File: src/rtl/afd_sad.sv
// Two-lane absolute-difference accumulator for block matching.
// Stage 1 forms |a0-b0|+|a1-b1|; stage 2 loads or accumulates it.
module afd_sad #(
  parameter int WIDTH = 8
) (
  input  logic               clk,
  input  logic               rst,
  input  logic               en,
  input  logic               acum,
  input  logic [WIDTH-1:0]   a0,
  input  logic [WIDTH-1:0]   a1,
  input  logic [WIDTH-1:0]   b0,
  input  logic [WIDTH-1:0]   b1,
  output logic [WIDTH+7:0]   out_afd
);

  logic [WIDTH-1:0] w_d0;
  logic [WIDTH-1:0] w_d1;
  logic [WIDTH:0]   w_s1;

  logic [WIDTH:0]   r_s1;
  logic             r_en_d;
  logic             r_acum_d;
  logic [WIDTH+7:0] r_acc;

  // Compare-and-subtract keeps each difference unsigned.
  always_comb begin
    w_d0 = (a0 >= b0) ? (a0 - b0) : (b0 - a0);
    w_d1 = (a1 >= b1) ? (a1 - b1) : (b1 - a1);
    w_s1 = {1'b0, w_d0} + {1'b0, w_d1};
  end

  always_ff @(posedge clk or negedge rst) begin
    if (!rst) begin
      r_s1     <= '0;
      r_en_d   <= 1'b0;
      r_acum_d <= 1'b0;
    end else begin
      r_s1     <= w_s1;
      r_en_d   <= en;
      r_acum_d <= acum;
    end
  end

  // Accumulator wraps modulo 2^(WIDTH+8).
  always_ff @(posedge clk or negedge rst) begin
    if (!rst) begin
      r_acc <= '0;
    end else if (r_en_d) begin
      if (r_acum_d)
        r_acc <= r_acc + {7'd0, r_s1};
      else
        r_acc <= {7'd0, r_s1};
    end
  end

  assign out_afd = r_acc;

endmodule

File: config.mk
export PLATFORM = asap7
export DESIGN_NAME = afd_sad
export DESIGN_NICKNAME = d
export VERILOG_FILES = /design/src/rtl/afd_sad.sv
export SDC_FILE = /design/constraint.sdc
export NUM_CORES = 1
export LEC_CHECK = 0
export ABC_AREA = 1
export BUFFER_PORTS_ARGS = -buffer_cell BUFx4_ASAP7_75t_R
export CORE_ASPECT_RATIO = 1.2
export CORE_MARGIN = 2
export CORE_UTILIZATION = 35
export CORNER = TC
export CTS_BUF_LIST = BUFx16f_ASAP7_75t_R
export DETAILED_ROUTE_END_ITERATION = 7
export PLACE_DENSITY = 0.59
export SLEW_MARGIN = 0
export SYNTH_ARGS = -nofsm -noshare
export SYNTH_HDL_FRONTEND = slang
export SYNTH_SLANG_ARGS = --single-unit
File: constraint.sdc
# times in ps, capacitances in fF
create_clock -name clk -period 470 [get_ports clk]
set_clock_uncertainty 10 [all_clocks]
set_input_delay 47 -clock clk [delete_from_list [all_inputs] [get_ports clk]]
set_output_delay 47 -clock clk [all_outputs]
set_load 0.5 [all_outputs]
File: asap7_excerpts/config.mk
# From asap7/config.mk (excerpt)
# The design's config.mk overrides what is set with ?=.
export DONT_USE_CELLS          = *x1p*_ASAP7* *xp*_ASAP7*
export DONT_USE_CELLS          += SDF* ICG*
export MIN_ROUTING_LAYER       ?= M2
export MIN_CLK_ROUTING_LAYER   ?= M4
export MAX_ROUTING_LAYER       ?= M7
File: asap7_excerpts/tech.lef
# From asap7/lef/asap7_tech_1x_201209.lef (excerpt)
LAYER M2
  TYPE ROUTING ;
  DIRECTION HORIZONTAL ;
  WIDTH 0.018 ;
  PITCH 0.045 0.036 ;
END M2
LAYER M3
  TYPE ROUTING ;
  DIRECTION VERTICAL ;
  PITCH 0.036 ;
  WIDTH 0.018 ;
END M3
LAYER M4
  TYPE ROUTING ;
  DIRECTION HORIZONTAL ;
  PITCH 0.048 ;
  WIDTH 0.024 ;
END M4
LAYER M5
  TYPE ROUTING ;
  DIRECTION VERTICAL ;
  PITCH 0.048 ;
  WIDTH 0.024 ;
END M5
LAYER M6
  TYPE ROUTING ;
  DIRECTION HORIZONTAL ;
  PITCH 0.064 ;
  WIDTH 0.032 ;
END M6
LAYER M7
  TYPE ROUTING ;
  DIRECTION VERTICAL ;
  PITCH 0.064 ;
  WIDTH 0.032 ;
  TYPE ROUTING ;
  DIRECTION VERTICAL ;
END M7
# From asap7/lef/asap7sc7p5t_28_R_1x_220121a.lef (excerpt)
SITE asap7sc7p5t
  CLASS CORE ;
  SIZE 0.054 BY 0.270 ;
END asap7sc7p5t
File: asap7_excerpts/setRC.tcl
# From asap7/setRC.tcl (excerpt)
# Resistance in kohm and capacitance in fF, per um of wire. Final timing uses extracted values instead.
set_layer_rc -layer M2 -resistance 4.62311E-02 -capacitance 1.84542E-01
set_layer_rc -layer M3 -resistance 3.63251E-02 -capacitance 1.53955E-01
set_layer_rc -layer M4 -resistance 2.03083E-02 -capacitance 1.89434E-01
set_layer_rc -layer M5 -resistance 1.93005E-02 -capacitance 1.71593E-01
set_layer_rc -layer M6 -resistance 1.18619E-02 -capacitance 1.76146E-01
set_layer_rc -layer M7 -resistance 1.25311E-02 -capacitance 1.47030E-01
set_wire_rc -signal -resistance 3.23151E-02 -capacitance 1.73323E-01
set_wire_rc -clock -resistance 5.13971E-02 -capacitance 1.44549E-01
File: asap7_excerpts/cells.lib
/* An excerpt, not the whole library; the values are those that the flow read. Cells: for some kinds
   of gate, the type with the most instances after synthesis (run 1). Some cells of the worst setup
   path after synthesis (run 1) are included. Delay tables are given for some arcs of that path, cut
   to the rows and columns near its slews and loads. Where several tables fit an arc's edges, the
   slowest sets its delay; tables that set no delay on this path are left out. The other tables are
   samples, cut to their first index points. All files have the units and conditions of the first.
   Everything else is left out. */
/* asap7/lib/NLDM/asap7sc7p5t_AO_RVT_TT_nldm_211120.lib.gz */
library (asap7sc7p5t_AO_RVT_TT_nldm_211120) {
  delay_model : table_lookup;
  capacitive_load_unit (1,ff);
  leakage_power_unit : "1pW";
  time_unit : "1ps";
  voltage_unit : "1V";
  nom_temperature : 25;
  nom_voltage : 0.7;
  operating_conditions (PVT_0P7V_25C) {
    process : 1;
    temperature : 25;
    voltage : 0.7;
  }
  lu_table_template (delay_template_7x7_x1) {
    variable_1 : input_net_transition;
    variable_2 : total_output_net_capacitance;
  }
  cell (AO21x1_ASAP7_75t_R) {
    area : 0.08748;
    pin (Y) {
      direction : output;
      function : "(A1 * A2) + (B)";
      timing () {
        related_pin : "A2";
        timing_sense : positive_unate;
        timing_type : combinational;
        cell_fall (delay_template_7x7_x1) {
          index_1 ("20, 40");
          index_2 ("0.72, 1.44");
          values ( \
            "23.3386, 26.3504", \
            "28.2761, 31.4172" \
          );
        }
      }
    }
    pin (A1) {
      direction : input;
      capacitance : 0.556025;
      rise_capacitance : 0.556025;
      fall_capacitance : 0.547479;
    }
    pin (A2) {
      direction : input;
      capacitance : 0.57002;
      rise_capacitance : 0.57002;
      fall_capacitance : 0.56961;
    }
    pin (B) {
      direction : input;
      capacitance : 0.570737;
      rise_capacitance : 0.56451;
      fall_capacitance : 0.570737;
    }
  }
  cell (AOI21x1_ASAP7_75t_R) {
    area : 0.11664;
    leakage_power () {
      value : 126.959;
    }
    pin (Y) {
      direction : output;
      function : "(!A1 * !B) + (!A2 * !B)";
    }
    pin (A1) {
      direction : input;
      capacitance : 1.11252;
      rise_capacitance : 1.09883;
      fall_capacitance : 1.11252;
    }
    pin (A2) {
      direction : input;
      capacitance : 0.963289;
      rise_capacitance : 0.963289;
      fall_capacitance : 0.962465;
    }
    pin (B) {
      direction : input;
      capacitance : 1.13437;
      rise_capacitance : 1.13437;
      fall_capacitance : 1.1324;
    }
  }
}
/* asap7/lib/NLDM/asap7sc7p5t_INVBUF_RVT_TT_nldm_220122.lib.gz */
library (asap7sc7p5t_INVBUF_RVT_TT_nldm_211120) {
  lu_table_template (delay_template_7x7_x1) {
    variable_1 : input_net_transition;
    variable_2 : total_output_net_capacitance;
  }
  cell (INVx1_ASAP7_75t_R) {
    area : 0.04374;
    leakage_power () {
      value : 51.1588;
    }
    pin (Y) {
      direction : output;
      function : "!A";
    }
    pin (A) {
      direction : input;
      capacitance : 0.619928;
      rise_capacitance : 0.619928;
      fall_capacitance : 0.619647;
    }
  }
  cell (INVx5_ASAP7_75t_R) {
    area : 0.10206;
    pin (Y) {
      direction : output;
      function : "!A";
      timing () {
        related_pin : "A";
        timing_sense : negative_unate;
        timing_type : combinational;
        cell_fall (delay_template_7x7_x1) {
          index_1 ("80, 160");
          index_2 ("5.76, 11.52");
          values ( \
            "20.7386, 29.2722", \
            "27.2404, 38.8749" \
          );
        }
      }
    }
    pin (A) {
      direction : input;
      capacitance : 2.90749;
      rise_capacitance : 2.90695;
      fall_capacitance : 2.90749;
    }
  }
}
/* asap7/lib/NLDM/asap7sc7p5t_OA_RVT_TT_nldm_211120.lib.gz */
library (asap7sc7p5t_OA_RVT_TT_nldm_211120) {
  cell (OAI21x1_ASAP7_75t_R) {
    area : 0.11664;
    leakage_power () {
      value : 140.085;
    }
    pin (Y) {
      direction : output;
      function : "(!A1 * !A2) + (!B)";
    }
    pin (A1) {
      direction : input;
      capacitance : 1.1124;
      rise_capacitance : 1.1124;
      fall_capacitance : 1.09705;
    }
    pin (A2) {
      direction : input;
      capacitance : 0.952497;
      rise_capacitance : 0.952497;
      fall_capacitance : 0.952422;
    }
    pin (B) {
      direction : input;
      capacitance : 1.25069;
      rise_capacitance : 1.24855;
      fall_capacitance : 1.25069;
    }
  }
}
/* asap7/lib/NLDM/asap7sc7p5t_SIMPLE_RVT_TT_nldm_211120.lib.gz */
library (asap7sc7p5t_SIMPLE_RVT_TT_nldm_211120) {
  lu_table_template (delay_template_7x7_x1) {
    variable_1 : input_net_transition;
    variable_2 : total_output_net_capacitance;
  }
  power_lut_template (power_template_7x7_x1) {
    variable_1 : input_transition_time;
    variable_2 : total_output_net_capacitance;
  }
  cell (NAND2x1_ASAP7_75t_R) {
    area : 0.08748;
    leakage_power () {
      value : 91.2355;
    }
    pin (Y) {
      direction : output;
      function : "(!A) + (!B)";
      timing () {
        related_pin : "B";
        timing_sense : negative_unate;
        timing_type : combinational;
        cell_fall (delay_template_7x7_x1) {
          index_1 ("10, 20");
          index_2 ("1.44, 2.88");
          values ( \
            "10.2745, 14.4145", \
            "13.1088, 17.7457" \
          );
        }
      }
      internal_power () {
        related_pin : "B";
        rise_power (power_template_7x7_x1) {
          index_1 ("5, 10, 20");
          index_2 ("0.72, 1.44, 2.88");
          values ( \
            "0.193895, 0.201608, 0.207855", \
            "0.186267, 0.19231, 0.1993", \
            "0.178721, 0.183319, 0.190284" \
          );
        }
      }
    }
    pin (A) {
      direction : input;
      capacitance : 0.990183;
      rise_capacitance : 0.990183;
      fall_capacitance : 0.953971;
    }
    pin (B) {
      direction : input;
      capacitance : 0.990331;
      rise_capacitance : 0.988843;
      fall_capacitance : 0.990331;
    }
  }
  cell (NOR2x1_ASAP7_75t_R) {
    area : 0.08748;
    leakage_power () {
      value : 82.0628;
    }
    pin (Y) {
      direction : output;
      function : "(!A * !B)";
      internal_power () {
        related_pin : "B";
        rise_power (power_template_7x7_x1) {
          index_1 ("5, 10");
          index_2 ("0.72, 1.44");
          values ( \
            "0.228081, 0.232551", \
            "0.22085, 0.227728" \
          );
        }
      }
    }
    pin (A) {
      direction : input;
      capacitance : 1.00136;
      rise_capacitance : 0.963743;
      fall_capacitance : 1.00136;
    }
    pin (B) {
      direction : input;
      capacitance : 1.01718;
      rise_capacitance : 1.01718;
      fall_capacitance : 1.01471;
    }
  }
  cell (XOR2x2_ASAP7_75t_R) {
    area : 0.16038;
    pin (Y) {
      direction : output;
      function : "(A * !B) + (!A * B)";
      timing () {
        related_pin : "B";
        timing_sense : negative_unate;
        timing_type : combinational;
        when : "A";
        cell_rise (delay_template_7x7_x1) {
          index_1 ("5, 10, 20");
          index_2 ("1.44, 2.88, 5.76, 11.52");
          values ( \
            "32.5345, 36.3248, 42.84, 54.7157", \
            "34.2749, 38.0655, 44.5554, 56.4433", \
            "37.7394, 41.5295, 48.0387, 59.902" \
          );
        }
      }
    }
    pin (A) {
      direction : input;
      capacitance : 0.920837;
      rise_capacitance : 0.839147;
      fall_capacitance : 0.920837;
    }
    pin (B) {
      direction : input;
      capacitance : 0.972031;
      rise_capacitance : 0.972031;
      fall_capacitance : 0.964337;
    }
  }
}
# == The excerpt's cells in the synthesized netlist (run 1) ==
# synth_cells_by_type
cell,n,area_um2
INVx1,98,4.287
NAND2x1,73,6.386
NOR2x1,72,6.299
OAI21x1,49,5.715
AOI21x1,41,4.782
XOR2x2,28,4.491
AO21x1,21,1.837
INVx5,1,0.102
types not in the excerpt (29),127,22.861
total,510,56.760

# == Worst setup path after synthesis (run 1), arc by arc ==
# OpenSTA, ideal clock, no wires.
# synth_launch
kind,input -> register
port_arrival_ps,47.0
# synth_arcs
cell,pins,edge_in_out,in_slew_ps,load_cap_fF,cell_delay_ps,out_arrival_ps
INVx1,A to Y,fall to rise,0.0,2.98,14.2,61.2
NOR2x1,B to Y,rise to fall,28.2,2.62,21.5,82.7
INVx1,A to Y,fall to rise,24.2,1.49,16.6,99.3
FAx1,CI to CON,rise to fall,19.4,2.72,30.5,129.8
AOI21x1,B to Y,fall to rise,51.2,0.95,22.2,152.1
OAI21x1,A2 to Y,rise to fall,25.5,2.05,16.4,168.4
OAI21x1,A1 to Y,fall to rise,22.5,10.48,53.9,222.4
INVx5,A to Y,rise to fall,96.3,5.87,22.2,244.6
NAND2x1,B to Y,fall to rise,26.5,0.99,16.2,260.8
NAND2x1,B to Y,rise to fall,17.2,1.54,12.6,273.4
XOR2x2,B to Y,fall to rise,15.5,3.44,41.2,314.7
NOR2x1,B to Y,rise to fall,21.2,3.01,20.7,335.3
AO21x1,A2 to Y,fall to fall,26.3,0.92,25.8,361.1
XOR2x2,A to Y,fall to rise,11.6,0.56,32.0,393.1
# synth_path_end
arrival_time_ps,393.1
required_time_ps,441.1
path_slack_ps,48.1

==> impl_summary.txt, run 1 <==
----------------------------------------------------
[STA]
  Final setup viols ... 0
  Setup WS post-layout ... 50.4 ps
  Maximum clock rate ... 2.38 GHz
  Unrepaired setup endpoints after global routing ... no
  Number of max-slew violations in the final report ... 0
  Final critical delay including setup and external delays ... 420 ps
  Sum of negative setup slack ... 0 ps
  Relative slew slack ... 57.4%
  Number of endpoints with negative hold slack in the final report ... 0
  Slew at the pin closest to its max-slew limit ... 136 ps
  Portion of the clock cycle consumed by the worst path in the final layout ... 89.3%

[Cells and area]
  Multi-input gate area ... 40.9 um^2
  Share of final-layout standard cells stronger than drive strength 1 ... 23.6%
  Nets ... 632
  Register Area ... 10.2 um^2
  Area Overhead vs Synth ... 17.7%
  Inserted Diodes ... 0
  Fill cell instance count of the final layout ... 857
  Final standard cell utilization of the core ... 42.0%

[Die]
  Core Footprint ... 159 um^2
  Width of the die ... 15.6 um
  Floorplan die height ... 18.0 um
  Boundary Pins ... 52
  Starting density of the core ... 35.7%
  Cell row count ... 51
  DIE AREA ... 280 um^2

[Placement]
  Pre-CTS setup slack ... 7.30 ps
  Final weighted congestion in routability-driven placement ... 0.545
  Buffers on Ports ... 51
  HPWL after detailed placement ... 945 um

[Drt]
  Routed Antenna Nets ... 0
  Total M4 wirelength after detailed routing ... 61 um
  Wire length per cell after detailed routing ... 1.48 um
  Vias after detailed routing ... 3982
  Final wirelength ... 1020 um
  DRC viols ... 0
  First-pass iteration count of the detailed router ... 2
  Total routed wire length on the M2 layer ... 380 um
  M3 wire len ... 535 um
  Uppermost signal routing layer after detailed routing ... M5
  Number of vias per cell ... 5.77
  Iteration-0 DRC count of the detailed router ... 52

[Setup path]
  Critical Path AT ... 429 ps
  Data required time at the worst endpoint ... 480 ps
  Type of element launching the critical path ... input port
  Cell at the slowest stage of the critical path ... XOR2x2_ASAP7_75t_R
  Critical Path, Cell by Cell ... BUFx4 -> INVx1 -> NOR2x1 -> INVx1 -> FAx1 -> AOI21x1 -> OAI21x1 -> OAI21x1 -> BUFx3 -> NAND2x1 -> NAND2x1 -> XOR2x2 -> NOR2x1 -> AO21x1 -> XOR2x2
  Startpoint-to-endpoint class of the critical path ... in2reg
  Largest delay contributor family on the critical path ... compound AO/OA/AOI/OAI gates
  Highest fanout seen on the critical path ... 6
  CP endpoint kind ... register
  WP buf/inv ... 4
  Peak per-stage delay on the critical path ... 42 ps

[Global routing]
  GRT Total Usage ... 4.56%
  Vias in the first global route ... 3977
  Maximum number of pins on one net before global-route repair ... 28
  Grt total ovfl ... 0
  First-pass GRT wire length ... 1750 um

[Clock network]
  Gates resized, CTS repair ... 0
  CTS tree ... done
  Sinks on the clock net ... 27
  Hold_buf cts ... 0
  Root Buffer Master ... BUFx16f_ASAP7_75t_R
  Clock input transition at the sequential cells of the worst setup and hold paths ... 12 ps
  Number of buffers added by the clock tree synthesis step ... 3
  Post-CTS setup buffer count ... 0
  H-tree lvl count ... 1
  Worst-Skew Late Latency ... 38 ps
  Buffers from clock root to sink, at most ... 2

[Run]
  Maximum Capacitance Violations ... 0

[Synth]
  Xor/xnor cell area share of the yosys netlist ... 11.6%
  Cell type with the largest total area after synthesis ... DFFASRHQNx1_ASAP7_75t_R
  Syn Area/Cell ... 0.111 um^2
  Register bit total from synthesis ... 27
  Largest cells by area after synthesis ... DFFASRHQNx1_ASAP7_75t_R (18%), NAND2x1_ASAP7_75t_R (11%), NOR2x1_ASAP7_75t_R (11%), OAI21x1_ASAP7_75t_R (10%), AOI21x1_ASAP7_75t_R (8.4%)
  Dominant combinational cell family by area after synthesis ... simple AND/OR/NAND/NOR gates
  Post-synthesis share of cell area spent on full adders, half adders and majority gates ... 3.70%
  Netlist area before placement ... 56.8 um^2
  Most common cell in the synthesized netlist ... INVx1_ASAP7_75t_R
  Most instantiated flip-flop cell in the synthesis netlist ... DFFASRHQNx1_ASAP7_75t_R
  Top cell type's share of synthesized area ... 18.0%
  Area fraction in compound gates after synthesis ... 27.6%
  Warnings from Yosys ... 1
  Async set or reset register ratio after synthesis ... 100%
  Sequential-to-total area share from yosys stat ... 18.0%
  Share of synthesized cell area in and, or, nand and nor gates ... 29.1%
  Number of library cell types mapped by synthesis ... 37
  Gate count of the mapped netlist ... 510
  Synth top cells by count ... INVx1_ASAP7_75t_R (98), NAND2x1_ASAP7_75t_R (73), NOR2x1_ASAP7_75t_R (72)

[Power]
  Power per unit of standard cell area ... 8820 nW/um^2
  Worst IR Drop VDD ... 2.50 mV
  Leak Pwr ... 0.0448 uW

[Min path]
  HP Class ... in2reg

[Outcome]
  Result of the run ... finished, final reports clean

----------------------------------------------------
[sequential cells by signal (all words and copies together) (netlist names)]
signal,count
r_en_d,1
r_s1,9
r_acum_d,1
out_afd,16
[per-stage QoR]
stage                     hold slack (ps)  cell area (um^2)  total power (uW)  std cells
after CTS                            7.08              66.8               594        690
final                                8.33              66.8               589        690
after global routing                 7.14              66.8               618        690
after floorplan                      15.8              57.9               459        536
after global placement               49.7              65.8               519        686
after detailed placement             49.7              65.8               525        686
[per-layer routing]
metal,vias up,track usage (%)
M2,2117,9.31
M1,1709,-
M4,35,1.12
M6,0,0
M3,121,10.1
M5,0,1.43
M7,-,0
[kinds of logic after synthesis]
family                   count (synthesis)
AND/OR/NAND/NOR                        177
AO/OA/AOI/OAI                          138
buffers and inverters                  114
XOR/XNOR                                41
flip-flops                              27
adder cells (fa/ha/maj)                 12
other                                    1
[final cells by class]
| type | instances | share of cell area, % |
|---|---|---|
| clock buffer | 3 | 1.44 |
| timing repair buffer | 55 | 8.40 |
| tap | 102 | 4.45 |
| tie | 27 | 1.77 |
| multi-input combinational | 368 | 61.2 |
| clock inverter | 1 | 0.0873 |
| sequential | 27 | 15.3 |
| inverter | 107 | 7.29 |
[cell usage in the layout (no fill, tap or decap), types with 5 or more instances in the layout]
cell type	count
NAND3x1_ASAP7_75t_R	7
AOI21x1_ASAP7_75t_R	41
XNOR2x2_ASAP7_75t_R	12
AOI22x1_ASAP7_75t_R	5
BUFx4_ASAP7_75t_R	51
XOR2x2_ASAP7_75t_R	28
INVx2_ASAP7_75t_R	8
NOR2x1_ASAP7_75t_R	72
INVx1_ASAP7_75t_R	98
DFFASRHQNx1_ASAP7_75t_R	27
OAI21x1_ASAP7_75t_R	49
FAx1_ASAP7_75t_R	7
NAND2x1_ASAP7_75t_R	73
AND2x2_ASAP7_75t_R	6
AO21x1_ASAP7_75t_R	21
TIEHIx1_ASAP7_75t_R	27
OA21x2_ASAP7_75t_R	12
AND3x1_ASAP7_75t_R	7
[worst reg2reg max path, stage by stage (launching register included)]
cell,delay [ps]
DFFASRHQNx1_ASAP7_75t_R,80
NOR2x1_ASAP7_75t_R,22
MAJx2_ASAP7_75t_R,30
AO21x1_ASAP7_75t_R,30
FAx1_ASAP7_75t_R,35
NOR2x1_ASAP7_75t_R,25
OR3x1_ASAP7_75t_R,38
NAND3x1_ASAP7_75t_R,21
AOI22x1_ASAP7_75t_R,16
OAI21x1_ASAP7_75t_R,15
AO21x1_ASAP7_75t_R,17
AO22x1_ASAP7_75t_R,22
[power breakdown]
| group | internal, uW | switching, uW | leakage [uW] |
|---|---|---|---|
| combinational | 192 | 203 | 0.0387 |
| clock | 44.8 | 24.2 | 0.00159 |
| sequential | 95.1 | 29.9 | 0.00453 |
| total | 332 | 257 | 0.0448 |
[final timing paths]
check                           startpoint  slack, ps           to  cells past startpoint
min in group asynchronous              rst          9   out_afd[9]                      1
worst min register to register  out_afd[9]         62   out_afd[9]                      2
max in group asynchronous              rst        418  out_afd[14]                      1
worst max register to register  out_afd[1]         89   out_afd[8]                     11
worst max-delay path                 b1[0]         50      r_s1[5]                     15
worst min-delay path                    en          8       r_en_d                      1
Note: power is estimated with default switching activity, not from simulation.
==> run 2, diff against run 1 <==
Settings changed: CORE_MARGIN 2 to unset, CTS_BUF_LIST BUFx16f_ASAP7_75t_R to BUFx4_ASAP7_75t_R BUFx8_ASAP7_75t_R.
==> impl_summary.txt, run 2 (synthesized netlist as in run 1, its figures left out) <==
----------------------------------------------------
[Cells and area]
  Nets ... 634
  Inserted Diodes ... 0
  Most common library cell in the layout ignoring fill and taps ... INVx1_ASAP7_75t_R
  Post-route standard cell area excluding fillers ... 66.3 um^2
  Commonest cells after routing, fill and taps aside ... INVx1_ASAP7_75t_R (98), NAND2x1_ASAP7_75t_R (73), NOR2x1_ASAP7_75t_R (72)
  Final standard cell utilization of the core ... 41.7%
  Fill cell instance count of the final layout ... 850
  Area Overhead vs Synth ... 16.8%
  Share of final-layout standard cells stronger than drive strength 1 ... 23.9%
  Number of flip-flops under the largest register name ... 16

[Clock network]
  Clock input transition at the sequential cells of the worst setup and hold paths ... 27 ps
  Post-CTS setup buffer count ... 0
  Sinks on the clock net ... 27
  Root Buffer Master ... BUFx4_ASAP7_75t_R
  Gates resized, CTS repair ... 0
  H-tree lvl count ... 1
  Worst-Skew Late Latency ... 54 ps
  Hold_buf cts ... 3
  CTS tree ... done
  Number of buffers added by the clock tree synthesis step ... 3
  Buffers from clock root to sink, at most ... 2

[Power]
  Power per unit of standard cell area ... 8330 nW/um^2
  Worst IR Drop VDD ... 2.62 mV
  Leak Pwr ... 0.0438 uW

[Run]
  Maximum Capacitance Violations ... 0

[Setup path]
  Worst-case register-to-register setup slack ... 84 ps
  Highest fanout seen on the critical path ... 6
  Type of element launching the critical path ... input port
  Data required time at the worst endpoint ... 498 ps
  Startpoint of the lowest-slack register-to-register path ... out_afd[1]
  Startpoint-to-endpoint class of the critical path ... in2reg
  CP endpoint kind ... register
  End of the critical path ... r_s1[5]
  Critical Path AT ... 427 ps
  Worst setup startpoint ... b1[0]
  Worst Reg-to-Reg Cells ... 11
  FF-to-FF End ... out_afd[8]

[STA]
  Relative slew slack ... 57.6%
  Slew at the pin closest to its max-slew limit ... 136 ps
  Number of endpoints with negative hold slack in the final report ... 0
  Maximum clock rate ... 2.50 GHz
  Portion of the clock cycle consumed by the worst path in the final layout ... 85.1%
  Final critical delay including setup and external delays ... 400 ps
  Final setup viols ... 0
  Number of max-slew violations in the final report ... 0
  Sum of negative setup slack ... 0 ps
  Unrepaired setup endpoints after global routing ... no

[Die]
  Width of the die ... 13.6 um
  Floorplan die height ... 16.0 um
  Cell row count ... 51
  DIE AREA ... 217 um^2
  Boundary Pins ... 52
  Starting density of the core ... 35.7%
  Core Footprint ... 159 um^2

[Placement]
  HPWL after detailed placement ... 878 um
  Placed standard-cell area ... 65.7 um^2
  Final weighted congestion in routability-driven placement ... 0.532
  Buffers on Ports ... 51

[Drt]
  Iteration-0 DRC count of the detailed router ... 46
  First-pass iteration count of the detailed router ... 2
  Number of vias per cell ... 5.76
  Final wirelength ... 953 um
  Vias after detailed routing ... 3983
  Routed Antenna Nets ... 0
  DRC viols ... 0
  Wire length per cell after detailed routing ... 1.38 um

[Global routing]
  GRT Total Usage ... 5.67%
  First-pass GRT wire length ... 1660 um
  Maximum number of pins on one net before global-route repair ... 28
  Vias in the first global route ... 4000
  Grt total ovfl ... 0

[Min path]
  HP Class ... in2reg

[Outcome]
  Result of the run ... finished, final reports clean

----------------------------------------------------
==> run 2: cell count changes in the layout (fill, tap and decap cells not counted) <==
| cell | change |
|---|---|
| BUFx2_ASAP7_75t_R | +3 |
| BUFx3_ASAP7_75t_R | -1 |
| BUFx16f_ASAP7_75t_R | -3 |
| INVx2_ASAP7_75t_R | -1 |
| BUFx4_ASAP7_75t_R | +4 |
==> run 2: final cells by class <==
class | instances | area (um^2) | share of cell area [%]
multi-input combinational | 368 | 40.9 | 61.7
sequential | 27 | 10.2 | 15.4
timing repair buffer | 57 | 5.74 | 8.66
inverter | 107 | 4.87 | 7.34
tap | 102 | 2.97 | 4.49
tie | 27 | 1.18 | 1.78
clock buffer | 4 | 0.408 | 0.616
==> run 2: through the flow <==
step,std cells,power [uW],hold WS [ps],setup WS [ps]
6_report,692,552,3.57,70.1
3_5_place_dp,685,522,49.7,8.21
4_1_cts,692,557,3.14,68.8
3_3_place_gp,685,518,49.6,16.2
2_1_floorplan,536,459,15.8,48.1
5_1_grt,692,580,1.13,51.0
==> run 2: power by group <==
part           internal [uW]  switching, uW  leakage (uW)
Combinational            192            202        0.0388
Clock                   15.4           18.9      0.000477
Sequential              94.2           29.6       0.00453
==> run 2: per-layer routing <==
layer | global-route usage, % | wire, um | vias to the layer above
M1 | - | - | 1714
M2 | 11.3 | 348 | 2122
M3 | 13.4 | 520 | 119
M4 | 1.10 | 54 | 28
M5 | 1.30 | 30 | 0
M6 | 0 | 0 | 0
M7 | 0 | 0 | -
==> run 2: critical path, cell delays in order <==
cell                 delay, ps
BUFx4_ASAP7_75t_R           21
INVx1_ASAP7_75t_R           16
NOR2x1_ASAP7_75t_R          23
INVx1_ASAP7_75t_R           17
FAx1_ASAP7_75t_R            41
AOI21x1_ASAP7_75t_R         20
OAI21x1_ASAP7_75t_R         21
OAI21x1_ASAP7_75t_R         32
BUFx3_ASAP7_75t_R           36
NAND2x1_ASAP7_75t_R         16
NAND2x1_ASAP7_75t_R         13
XOR2x2_ASAP7_75t_R          42
NOR2x1_ASAP7_75t_R          22
AO21x1_ASAP7_75t_R          27
XOR2x2_ASAP7_75t_R          32
==> run 2: worst min path at each step <==
stage / startpoint / endpoint / cells after the start
4_1_cts: en / r_en_d / 2
6_report: en / r_en_d / 2
3_5_place_dp: en / r_en_d / 1
2_1_floorplan: rst / out_afd[0] / 0
3_3_place_gp: en / r_en_d / 1
5_1_grt: en / r_en_d / 2
